## src/rtl/shift_iter_unit.sv

```systemverilog
// Iterative barrel shifter: one binary-weighted shift stage per clock (1, 2, 4, 8, 16).
// Fixed five-cycle run regardless of the amount, then a one-cycle done pulse.
module shift_iter_unit (
    input  logic        clk,
    input  logic        rst_n,
    input  logic        start,
    input  logic [1:0]  op,
    input  logic [31:0] data_in,
    input  logic [31:0] amt,
    output logic [31:0] result,
    output logic        busy,
    output logic        done
);

    typedef enum logic [1:0] {StIdle, StRun, StDone} state_e;

    state_e             state_q, state_d;
    logic [2:0]         cnt_q, cnt_d;
    logic [4:0]         amt_q, amt_d;
    logic [31:0]        work_q, work_d;
    logic               fill_q, fill_d;
    logic               right_q, right_d;
    logic [31:0]        result_q, result_d;

    logic [4:0]         step_sh;
    logic signed [32:0] ext_val;
    logic signed [32:0] right_val;
    logic [31:0]        left_val;
    logic [31:0]        step_val;
    logic               step_en;

    // Only the low five amount bits select a shift.
    logic unused_amt;
    assign unused_amt = ^amt[31:5];

    // Fill bit rides in bit 32 so an arithmetic shift replicates it into vacated positions.
    always_comb begin
        step_sh   = 5'd1 << cnt_q;
        ext_val   = {fill_q, work_q};
        right_val = ext_val >>> step_sh;
        left_val  = work_q << step_sh;
        step_en   = 1'b0;
        unique case (cnt_q)
            3'd0:    step_en = amt_q[0];
            3'd1:    step_en = amt_q[1];
            3'd2:    step_en = amt_q[2];
            3'd3:    step_en = amt_q[3];
            3'd4:    step_en = amt_q[4];
            default: step_en = 1'b0;
        endcase
        if (step_en) begin
            step_val = right_q ? right_val[31:0] : left_val;
        end else begin
            step_val = work_q;
        end
    end

    always_comb begin
        state_d  = state_q;
        cnt_d    = cnt_q;
        amt_d    = amt_q;
        work_d   = work_q;
        fill_d   = fill_q;
        right_d  = right_q;
        result_d = result_q;
        case (state_q)
            StIdle, StDone: begin
                if (start) begin
                    amt_d   = amt[4:0];
                    work_d  = data_in;
                    // op 10 is reserved and executes as a left shift.
                    right_d = op[0];
                    fill_d  = (op == 2'b11) & data_in[31];
                    cnt_d   = 3'd0;
                    state_d = StRun;
                end else begin
                    state_d = StIdle;
                end
            end
            StRun: begin
                work_d = step_val;
                if (cnt_q == 3'd4) begin
                    result_d = step_val;
                    cnt_d    = 3'd0;
                    state_d  = StDone;
                end else begin
                    cnt_d = cnt_q + 3'd1;
                end
            end
            default: state_d = StIdle;
        endcase
    end

    always_ff @(posedge clk or negedge rst_n) begin
        if (!rst_n) begin
            state_q  <= StIdle;
            cnt_q    <= 3'd0;
            amt_q    <= 5'd0;
            work_q   <= 32'h0000_0000;
            fill_q   <= 1'b0;
            right_q  <= 1'b0;
            result_q <= 32'h0000_0000;
        end else begin
            state_q  <= state_d;
            cnt_q    <= cnt_d;
            amt_q    <= amt_d;
            work_q   <= work_d;
            fill_q   <= fill_d;
            right_q  <= right_d;
            result_q <= result_d;
        end
    end

    assign result = result_q;
    assign busy   = (state_q == StRun);
    assign done   = (state_q == StDone);

endmodule
```

## config.mk

```make
export PLATFORM = ihp-sg13g2
export DESIGN_NAME = shift_iter_unit
export DESIGN_NICKNAME = d
export VERILOG_FILES = /design/src/rtl/shift_iter_unit.sv
export SDC_FILE = /design/constraint.sdc
export NUM_CORES = 1
export LEC_CHECK = 0
export ABC_AREA = 1
export BUFFER_PORTS_ARGS = -buffer_cell sg13g2_buf_2
export CAP_MARGIN = 20
export CORE_MARGIN = 20
export CORE_UTILIZATION = 30
export DETAILED_ROUTE_END_ITERATION = 8
export GPL_TIMING_DRIVEN = 0
export SLEW_MARGIN = 20
export SYNTH_ARGS = -nofsm -noshare
export SYNTH_HDL_FRONTEND = slang
export SYNTH_SLANG_ARGS = --single-unit
```

## constraint.sdc

```tcl
create_clock -name clk -period 2.9 [get_ports clk]
set_input_delay 0.145 -clock clk [delete_from_list [all_inputs] [get_ports clk]]
set_output_delay 0.145 -clock clk [all_outputs]
set_load 0.005 [all_outputs]
```

* Yosys cells after proc, flatten, opt, wreduce, memory -nomap -nowiden
Index checks and enable logic that the tools add are counted.
** Storage, ports and cells
- Register bits after elaboration :: 76
- Bits in latches :: 0
- RAM bits :: 0
- Memory bits (read-only) :: 0
- Input port bits :: 69
- Word-level logic and storage cells :: 39
- Memories :: 0
** Cells by class
- Add/sub/neg operators :: 1
- Multipliers :: 0
- Divide/modulo/power cells :: 0
- $lt $le $gt $ge :: 0
- Equal/unequal tests :: 9
- Shifts and indexed selects :: 3
- Muxes and demuxes :: 11
- Bitwise operators :: 1
- Reductions and logical operators :: 7
** Operator list (number)
- 32-bit 2-to-1 mux :: 3
- 32-bit one-hot mux with 2 select lines :: 1
- 33-bit by 5-bit >>> shifter with 32-bit output :: 1
- 32-bit by 5-bit left shift with 32-bit output :: 1
- 3-bit by 2-bit == test with 1-bit output, second input constant :: 2
- 3-bit 2-to-1 mux :: 2
- 3-bit one-hot mux with 2 select lines :: 1
- 2-bit AND reduction :: 3
- 1-bit one-hot mux with 5 select lines :: 1
- 1-bit by 3-bit left shift with 5-bit output, first input constant :: 1
- 2-bit == test, second input constant :: 2
- 2-bit one-hot mux with 2 select lines :: 1
- 3-bit by 1-bit adder with 3-bit output, second input constant :: 1
- 3-bit by 1-bit == test with 1-bit output, second input constant :: 1
- 3-bit == test, second input constant :: 1
- 3-bit logical NOT :: 1
- 2-bit by 1-bit == test with 1-bit output, second input constant :: 1
- 2-bit logical NOT :: 1
- 2-bit 2-to-1 mux :: 1
- 2-bit by 1-bit != test with 1-bit output, second input constant :: 1
- 2-bit != test, second input constant :: 1
- 2-bit nonzero test :: 1
- 2-bit OR reduction :: 1
- 1-bit bitwise AND :: 1
- 1-bit 2-to-1 mux :: 1

* Logic depth before layout (Yosys ltp)
Gate-level depths: netlist of the first run.
- Depth after elaboration :: 5
- Gate-level depth with buffers :: 17
- Mapped depth without buffers :: 15

* Worst setup path before layout of the first run
No wires, ideal clock.
- Kind :: register to register
- From :: register cnt_q[1]
- To :: register work_q[1]
- Setup time :: 0.119 ns
- Arrival :: 1.243 ns
- Required time :: 2.781 ns
- Path slack :: 1.538 ns
- Stages on the path, launching flop included :: 16
- Path through :: dfrbpq_1 -> buf_16 -> inv_2 -> nor2_1 -> buf_4 -> inv_4 -> nor2_2 -> buf_8 -> buf_4 -> nand2_2 -> nor2b_1 -> a21oi_1 -> nand2b_1 -> nand2_1 -> nand3_1 -> nand2_1
** Between the ends
- Longest elaborated chain between the ends :: 5
- Elaborated cells between the ends (all ways) :: 12
- Those cells by class :: eq/ne: 4; shift: 3; mux: 4; reduce/logical: 1
** RTL lines
- from (decl) :: RTL line 18 : logic [2:0] cnt_q, cnt_d;
- from (signal assigned) :: RTL line 105 : cnt_q <= cnt_d;
- 1-bit by 3-bit left shift with 5-bit output :: RTL line 38 : step_sh = 5'd1 << cnt_q;
- 32-bit by 5-bit left shift with 32-bit output / 33-bit by 5-bit >>> shifter with 32-bit output (equally long branches) :: RTL line 41, 40
- 32-bit 2-to-1 mux :: RTL line 52 : step_val = right_q ? right_val[31:0] : left_val;
- 32-bit 2-to-1 mux * :: RTL line 51 : if (step_en) begin
- 32-bit one-hot mux with 2 select lines * :: RTL line 66 : case (state_q)
- to (signal assigned) :: RTL line 107 : work_q <= work_d;
- to (decl) :: RTL line 20 : logic [31:0] work_q, work_d;
Every way passes the cells marked *; elsewhere a longest branch is shown, timed or not.
A chain may end at the register's enable or synchronous reset.

* Worst setup path in the final report of the first run
- From :: register cnt_q[1]
- To :: register result_q[4] (netlist: result[4])
** Between the ends
- Longest elaborated chain between the ends :: 4
- Elaborated cells between the ends (all ways) :: 12
- Those cells by class :: eq/ne: 4; shift: 3; mux: 3; reduce/logical: 2
** RTL lines
- 1-bit by 3-bit left shift with 5-bit output :: RTL line 38
- 32-bit by 5-bit left shift with 32-bit output / 33-bit by 5-bit >>> shifter with 32-bit output (equally long branches) :: RTL line 41, 40
- 32-bit 2-to-1 mux :: RTL line 52
- 32-bit 2-to-1 mux :: RTL line 51
- to (signal assigned) :: RTL line 110 : result_q <= result_d;
- to (decl) :: RTL line 23 : logic [31:0] result_q, result_d;
Parallel ways exist; a longest one is shown, timed or not.

==> results of run 1 <==
## metrics by stage
stage | setup WS, ns | util [%] | area (µm²)
2_1_floorplan | 1.54 | - | 11700
3_3_place_gp | 1.03 | 32.6 | 12400
3_5_place_dp | 0.232 | 34.0 | 12900
4_1_cts | 0.190 | 36.1 | 13700
5_1_grt | 0.0581 | 36.3 | 13800
6_report | 0.210 | 36.3 | 13800
## sequential cells by signal (all words and copies together) (netlist names)
name,count
amt_q,5
right_q,1
fill_q,1
cnt_q,3
result,32
work_q,32
state_q,2
## routing by layer
layer	GRT usage, %	share of wire (%)
Metal5	0.266	2.0
Metal3	15.4	44
Metal4	1.75	13
Metal2	20.7	41
## worst paths after layout
| path | from | to | cells past startpoint |
|---|---|---|---|
| worst max-delay path | cnt_q[1] | result[4] | 20 |
| worst min-delay path | data_in[27] | work_q[27] | 3 |
| worst max register to register | cnt_q[1] | result[4] | 20 |
| worst min register to register | result[30] | result[30] | 2 |
| max in group asynchronous | rst_n | result[30] | 4 |
| min in group asynchronous | rst_n | work_q[22] | 2 |
## layout make-up
class                           instances  area share (%)
Timing Repair Buffer                  151            9.40
Inverter                               59            2.59
Buffer                                 64            5.65
Clock buffer                           17            5.43
Sequential cell                        76            27.0
Multi-Input combinational cell        813            49.8
Clock inverter                          4           0.158
## logic make-up (layout without fill, tap and decap cells)
family,count (synthesis),count (layout),synth area share (%)
flops,76,76,31.7
compound gates,115,115,9.44
buf+inv,123,295,9.69
mux,5,5,0.773
simple gates,693,693,48.4
## placed cells by master (no fill, tap or decap)
cell type	instances
sg13g2_nand2_2	38
sg13g2_nor2_1	67
sg13g2_inv_8	1
sg13g2_buf_2	98
sg13g2_nand3_1	155
sg13g2_nand4_1	10
sg13g2_nand2b_1	23
sg13g2_dlygate4sd3_1	7
sg13g2_inv_2	4
sg13g2_nand3b_1	7
sg13g2_buf_16	18
sg13g2_a21oi_1	48
sg13g2_inv_4	3
sg13g2_and2_1	4
sg13g2_mux2_1	5
sg13g2_nand2_1	359
sg13g2_a21o_1	2
sg13g2_buf_1	88
sg13g2_inv_1	55
sg13g2_a22oi_1	32
sg13g2_o21ai_1	33
sg13g2_dfrbpq_1	76
sg13g2_buf_8	7
sg13g2_nor3_1	8
sg13g2_buf_4	14
sg13g2_nor3_2	3
sg13g2_nor4_2	1
sg13g2_nor2_2	6
sg13g2_nor2b_2	1
sg13g2_nor2b_1	11
## critical path, stage by stage (launching register included)
cell and delay [ns]:
sg13g2_dfrbpq_1 0.21, sg13g2_buf_16 0.09, sg13g2_inv_2 0.03, sg13g2_nor2_1 0.06, sg13g2_buf_4 0.11, sg13g2_buf_1 0.24
sg13g2_inv_4 0.07, sg13g2_buf_1 0.19, sg13g2_nor2_2 0.17, sg13g2_buf_8 0.12, sg13g2_buf_1 0.26, sg13g2_buf_4 0.21
sg13g2_buf_2 0.19, sg13g2_nand2_2 0.08, sg13g2_nand2_1 0.04, sg13g2_nand2_1 0.06, sg13g2_nand3_1 0.06, sg13g2_nand2_1 0.05
sg13g2_nand2_1 0.10, sg13g2_nand3_1 0.12, sg13g2_o21ai_1 0.07
## timing repair
item                                   in CTS  in global routing
resized for setup                           0                  1
hold buffers                                3                  4
setup endpoints to repair                   0                  1
endpoints found under the hold margin       3                  4
==> results.toml, run 1 <==
[synth]
synth_commonest_cells = "sg13g2_nand2_1 (359), sg13g2_nand3_1 (155), sg13g2_dfrbpq_1 (76)"
synth_fp_nets = 1081
yosysTopAreaCellShare_pct = 31.7
netlist_top_cells_area = "sg13g2_dfrbpq_1 (32%), sg13g2_nand2_1 (22%), sg13g2_nand3_1 (12%), sg13g2_nor2_1 (4.1%), sg13g2_a21oi_1 (3.7%)"
synth_cells = 1012
synth-warning-count = 1
yosysUniqueCellTypes = 29
synth_seq_cells = 76
yosysSeqAreaShare_pct = 31.7
yosys.cell_count.top_type = "sg13g2_nand2_1"
synth_top_cell_by_area = "sg13g2_dfrbpq_1"
synthesis.area_per_instance_um2 = 11.6
ys.flop_type = "sg13g2_dfrbpq_1"
synth.cell_area_um2 = 11700

[final_layout]
multi_input_area_um2 = 6870
area_growth_syn_to_layout_pct = 17.6
antennaDiodeCount = 0
final-seq-area_um2 = 3720
final_nets = 1251
instances_no_fill = 1184
post_route_cells_drive_above_1_share_pct = 16.4
num-fill-cells = 2576

[detailed_routing]
drcViolationCount = 0
wl_metal2_mm = 16.6
ant_nets = 0
wl_metal3_mm = 18.2
detailroute.wirelength.metal4_mm = 5.26
viasPerCell = 6.72
totalWireLength_mm = 40.8
drt-pass1-iter-count = 5
initialDrtViolationCount = 650
wl_cell_um = 34.5
num_vias = 7953

[critical_path]
type_of_element_launching_the_critical_path = "flop"
crit_fanout = 8
setup.reg_to_reg.worst_slack_ns = 0.21
worst_path_class_setup = "flop to flop"
critical_path_required_ns = 3.07
cp.arrival_ns = 2.86
cp-end-kind = "flop"

[sta]
final-max-slew-violation-count = 0
slew_headroom_pct = 85.4
drv_fanout = 1
setup-tns-final_ns = 0
layout_worst_path_cycle_share_pct = 92.7
final-setup-viol-count = 0
timing.final.hold_violations = 0
rsz0062_at_grt = "no"
worstMarginPinSlew_ns = 0.366
period_minus_slack_ns = 2.69
timing.clock.skew_ns = 0.0186
hold_slack_ns = 0.0455
peak_clock_frequency_supported_by_timing_ghz = 0.372

[floorplanning]
initial_cell_density_of_the_core_pct = 30.9
die_area_um2 = 56500
ios = 103
num_tap_cells = 0
fp.dieW_um = 238
core_um2 = 38000
row_count = 51
die-height_um = 238

[placed_design]
detailed_place_hpwl_mm = 33.7
place_congestion = 0.589
numPortBuffers = 75
placed_cells = 1156

[grt]
grt_pass1_vias = 7687
globalRouteOverflowTotal = 0
grt_max_degree = 17
grt_pass1_wl_mm = 58.5
grt_antenna_before_repair = 0
globalRouteTotalUtil_pct = 9.37

[clock_tree]
clk_pin_slew_ns = 0.03
cts_buffers = 17
cts.root.buffer_cell = "sg13g2_buf_8"
cts_tree = "built"
cts-root-to-sink-buffers = 2
post-cts-setup-buffer-count = 0
clock_tree.htree_level_count = 4
clkSinkCount = 76
clk_latency_ns = 0.31

[run_status]
run_status = "finished with violations"
failed_checks = "fanout limit"

[flow_run]
maxCapViolations = 0

[min_path]
hold_path.class = "input pin to flop"
Power of run 1 is not shown: default switching activity piles up to over one toggle a cycle in this logic, so the estimate is an artifact.
==> inputs of run 2 (changes only) <==
--- a/config.mk
+++ b/config.mk
@@ -12,6 +12,7 @@
 export CORE_UTILIZATION = 30
 export DETAILED_ROUTE_END_ITERATION = 8
 export GPL_TIMING_DRIVEN = 0
+export PLACE_DENSITY = 0.56
 export SLEW_MARGIN = 20
 export SYNTH_ARGS = -nofsm -noshare
 export SYNTH_HDL_FRONTEND = slang
==> results.toml, run 2 (synthesis gave the netlist of run 1 again) <==
[final_layout]
area_growth_syn_to_layout_pct = 18.0
mostFrequentLayoutCells = "sg13g2_nand2_1 (359), sg13g2_nand3_1 (155), sg13g2_buf_2 (98)"
final_area_um2 = 13800
final_nets = 1254
layout_commonest_cell = "sg13g2_nand2_1"
post_route_cells_drive_above_1_share_pct = 16.3
antennaDiodeCount = 0
utilization_pct = 36.4

[grt]
grt_pass1_vias = 7699
globalRouteOverflowTotal = 0
grt_antenna_before_repair = 0
grt_max_degree = 17
globalRouteTotalUtil_pct = 9.74
grt_pass1_wl_mm = 60.1

[sta]
final-setup-viol-count = 0
timing.clock.skew_ns = 0.0130
drv_fanout = 1
layout_worst_path_cycle_share_pct = 92.5
final-max-slew-violation-count = 0
slew_headroom_pct = 83.7
period_minus_slack_ns = 2.68
rsz0062_at_grt = "no"
hold_slack_ns = 0.0437
peak_clock_frequency_supported_by_timing_ghz = 0.373
setup-tns-final_ns = 0
timing.final.hold_violations = 0
worstMarginPinSlew_ns = 0.409

[detailed_routing]
wl_cell_um = 35.5
drt-pass1-iter-count = 5
viasPerCell = 6.56
num_vias = 7783
drcViolationCount = 0
ant_nets = 0
wl_metal3_mm = 19.2
wl_metal2_mm = 17.6
totalWireLength_mm = 42.2
initialDrtViolationCount = 629
detailroute.wirelength.metal4_mm = 5.04

[floorplanning]
core_um2 = 38000
ios = 103
die_area_um2 = 56500
fp.dieW_um = 238
num_tap_cells = 0
die-height_um = 238
row_count = 51
initial_cell_density_of_the_core_pct = 30.9

[critical_path]
critical_path.cell_chain = "buf_16, inv_2, nor2_1, buf_4, buf_1, inv_4, buf_1, nor2_2, buf_8, buf_1, buf_4, buf_2, nand2_2, nand2_1, nand2_1, nand3_1, nand2_1, nand2_1, nand3_1, o21ai_1"
critPathMaxStageDelay_ns = 0.26
critical_path_required_ns = 3.07
crit_top_cell = "sg13g2_nand2_1"
cp.arrival_ns = 2.85
crit_fanout = 8
cp-end-kind = "flop"
worst_path_class_setup = "flop to flop"
critical-path-slowest-cell = "sg13g2_buf_1"
type_of_element_launching_the_critical_path = "flop"

[run_status]
failed_checks = "fanout limit"
run_status = "finished with violations"

[clock_tree]
clk_latency_ns = 0.31
cts_buffers = 17
clk_pin_slew_ns = 0.03
cts_tree = "built"
clkSinkCount = 76
clock_tree.htree_level_count = 4
post-cts-setup-buffer-count = 0
cts-root-to-sink-buffers = 2
cts.root.buffer_cell = "sg13g2_buf_8"

[flow_run]
maxCapViolations = 0

[placed_design]
detailed_place_hpwl_mm = 35.0
place_congestion = 0.585
numPortBuffers = 75
post_dp_cell_area_um2 = 12900

[min_path]
hold_path.class = "input pin to flop"
[run 2: cell count changes in the layout (fill, tap and decap cells not counted), sizes merged]
cell and change:
buf +1, dlygate4sd3 +2
[run 2: worst paths after layout]
path,from,endpoint,slack [ns],cells after the start
max,cnt_q[1],result[4],0.22,20
min reg2reg,result[6],result[6],0.29,2
min in group asynchronous,rst_n,work_q[12],0.24,2
max in group asynchronous,rst_n,work_q[31],1.88,5
max reg2reg,cnt_q[1],result[4],0.22,20
min,data_in[10],work_q[10],0.04,3
[run 2: worst max-delay path: cells and delay by family, from the launching register on]
family	cells	cell delay, ns
compound gates	1	0.07
simple gates	9	0.76
buf+inv	10	1.50
flops	1	0.21
[run 2: area by class of cell]
cell class / count / area, µm²
Multi-Input combinational cell: 813 / 6870
Clock buffer: 17 / 749
Buffer: 64 / 780
Sequential cell: 76 / 3720
Fill cell: 2603 / 24200
Timing Repair Buffer: 154 / 1340
Clock inverter: 4 / 21.8
Inverter: 59 / 357
[run 2: metrics by stage]
stage,setup WS [ns],std cells
2_1_floorplan,1.54,1012
3_3_place_gp,0.981,1087
3_5_place_dp,0.149,1157
4_1_cts,0.107,1187
5_1_grt,0.0524,1187
6_report,0.216,1187
[run 2: routing by layer]
layer	global-route usage, %	vias up	part of all wire [%]
Metal3	16.1	461	46
Metal1	-	3712	-
Metal2	21.6	3573	42
Metal4	1.97	37	12
Metal5	0	-	0.82
[run 2: timing repair]
item | in CTS | in global routing
gates resized for setup | 0 | 1
endpoints found under the setup margin | 0 | 5
hold buffers | 9 | 0
hold endpoints to repair | 8 | 0
Power of run 2 is left out for the same reason.
==> inputs of run 3 (changes only) <==
--- a/config.mk
+++ b/config.mk
@@ -13,6 +13,7 @@
 export DETAILED_ROUTE_END_ITERATION = 8
 export GPL_TIMING_DRIVEN = 0
 export PLACE_DENSITY = 0.56
+export REMOVE_ABC_BUFFERS = 1
 export SLEW_MARGIN = 20
 export SYNTH_ARGS = -nofsm -noshare
 export SYNTH_HDL_FRONTEND = slang
==> results.toml, run 3 (synthesis gave the netlist of run 1 again) <==
[clock_tree]
cts_tree = "built"
clock_tree.htree_level_count = 4
clkSinkCount = 76
clk_latency_ns = 0.30
cts_buffers = 17
cts-root-to-sink-buffers = 2
clk_pin_slew_ns = 0.03
cts.root.buffer_cell = "sg13g2_buf_8"

[grt]
globalRouteTotalUtil_pct = 8.47
globalRouteOverflowTotal = 0
grt_max_degree = 17
grt_pass1_wl_mm = 53.9
grt_antenna_before_repair = 0
grt_pass1_vias = 7399

[critical_path]
critPathCapture = "result[29]"
timing.critical_path.buf_inv = 12
crit_top_cell = "sg13g2_buf_1"
cp-end-kind = "flop"
type_of_element_launching_the_critical_path = "flop"
critical-path-slowest-cell = "sg13g2_dfrbpq_1"
rr_endpoint = "result[29]"
critical_path.startpoint = "cnt_q[1]"
critical_path.reg2reg.startpoint = "cnt_q[1]"
worst_path_class_setup = "flop to flop"
setup.reg_to_reg.worst_slack_ns = 0.16
critical_path_required_ns = 3.09
timing.critical_path.max_delay_family = "buffers and inverters"
crit_fanout = 8
reg2reg_depth = 20
path_length_in_cells_of_the_critical_path = 20
critical_path.cell_chain = "inv_2, nor2_2, buf_4, inv_4, buf_1, nor2_2, buf_2, buf_2, a22oi_1, nand2_2, buf_4, inv_4, buf_1, buf_1, buf_1, buf_2, a21oi_1, nand3_1, nand3_1, nand2_1"
cp.arrival_ns = 2.93
critPathMaxStageDelay_ns = 0.26

[sta]
drv_fanout = 1
peak_clock_frequency_supported_by_timing_ghz = 0.365
final.setup.worst_slack_ns = 0.158
rsz0062_at_grt = "no"
final-setup-viol-count = 0
layout_worst_path_cycle_share_pct = 94.6
timing.final.hold_violations = 0
worstMarginPinSlew_ns = 0.343
setup-tns-final_ns = 0
slew_headroom_pct = 86.3
timing.clock.skew_ns = 0.00236
final-max-slew-violation-count = 0
period_minus_slack_ns = 2.74

[final_layout]
mostFrequentLayoutCells = "sg13g2_nand2_1 (359), sg13g2_nand3_1 (155), sg13g2_buf_1 (98)"
antennaDiodeCount = 0
layout_commonest_cell = "sg13g2_nand2_1"
post_route_cells_drive_above_1_share_pct = 14.2
utilization_pct = 34.9
final-seq-area_um2 = 3720
num-fill-cells = 2621
final_nets = 1223
multi_input_area_um2 = 6880
area_growth_syn_to_layout_pct = 13.1

[detailed_routing]
num_vias = 7450
initialDrtViolationCount = 448
wl_cell_um = 31.6
wl_metal2_mm = 16.6
drt-pass1-iter-count = 5
viasPerCell = 6.44
detailroute.wirelength.metal4_mm = 2.12
drcViolationCount = 0
wl_metal3_mm = 17.8
ant_nets = 0
totalWireLength_mm = 36.6

[placed_design]
detailed_place_hpwl_mm = 29.4
numPortBuffers = 75
pre_cts_slack_ns = -0.744
place_congestion = 0.507

[flow_run]
maxCapViolations = 0

[floorplanning]
die_area_um2 = 56500
fp.dieW_um = 238
die-height_um = 238
core_um2 = 38000
row_count = 51
ios = 103
num_tap_cells = 0
initial_cell_density_of_the_core_pct = 30.9

[run_status]
failed_checks = "fanout limit"
run_status = "finished with violations"

[min_path]
hold_path.class = "input pin to flop"
## run 3: worst min-delay path by stage
| stage | from | to | depth (start not counted) |
|---|---|---|---|
| floorplan | rst_n | amt_q[0] | 0 |
| global placement | result[5] | result[5] | 2 |
| detailed placement | result[5] | result[5] | 2 |
| CTS | op[1] | fill_q | 3 |
| global route | op[1] | fill_q | 3 |
| finish | op[1] | fill_q | 3 |
## run 3: timing repair
action / CTS / global route
setup buffers: 3 / 0
pin swaps: 3 / 1
hold endpoints to repair: 1 / 0
hold buffers: 1 / 0
setup endpoints to repair: 64 / 20
gates cloned: 0 / 0
resized for setup: 13 / 5
## run 3: worst register-to-register path, stage by stage, from the launching register on
cell             delay (ns)
sg13g2_dfrbpq_1        0.26
sg13g2_inv_2           0.08
sg13g2_nor2_2          0.11
sg13g2_buf_4           0.17
sg13g2_inv_4           0.03
sg13g2_buf_1           0.15
sg13g2_nor2_2          0.12
sg13g2_buf_2           0.17
sg13g2_buf_2           0.17
sg13g2_a22oi_1         0.09
sg13g2_nand2_2         0.05
sg13g2_buf_4           0.13
sg13g2_inv_4           0.03
sg13g2_buf_1           0.16
sg13g2_buf_1           0.19
sg13g2_buf_1           0.15
sg13g2_buf_2           0.14
sg13g2_a21oi_1         0.12
sg13g2_nand3_1         0.17
sg13g2_nand3_1         0.07
sg13g2_nand2_1         0.05
## run 3: layout make-up
| cell class | instances | area share (%) |
|---|---|---|
| timing repair buffer | 187 | 11.6 |
| inverter | 59 | 2.69 |
| clock inverter | 4 | 0.164 |
| clock buffer | 17 | 5.64 |
| multi-input combinational | 813 | 51.8 |
| sequential | 76 | 28.0 |
## run 3: layer usage
metal / share of wire [%] / vias up / GRT usage (%)
Metal1: - / 3652 / -
Metal2: 45 / 3483 / 19.1
Metal3: 49 / 307 / 14.9
Metal4: 5.8 / 8 / 0.282
Metal5: 0.18 / - / 0
## run 3: stage by stage
stage          instances  hold slack, ns  cell area, µm²
2_1_floorplan        948           0.242           11000
3_3_place_gp        1023           0.280           11600
3_5_place_dp        1134           0.281           12400
4_1_cts             1156         0.00813           13300
5_1_grt             1156        0.000423           13300
6_report            1156          0.0239           13300
Power of run 3 is left out for the same reason.
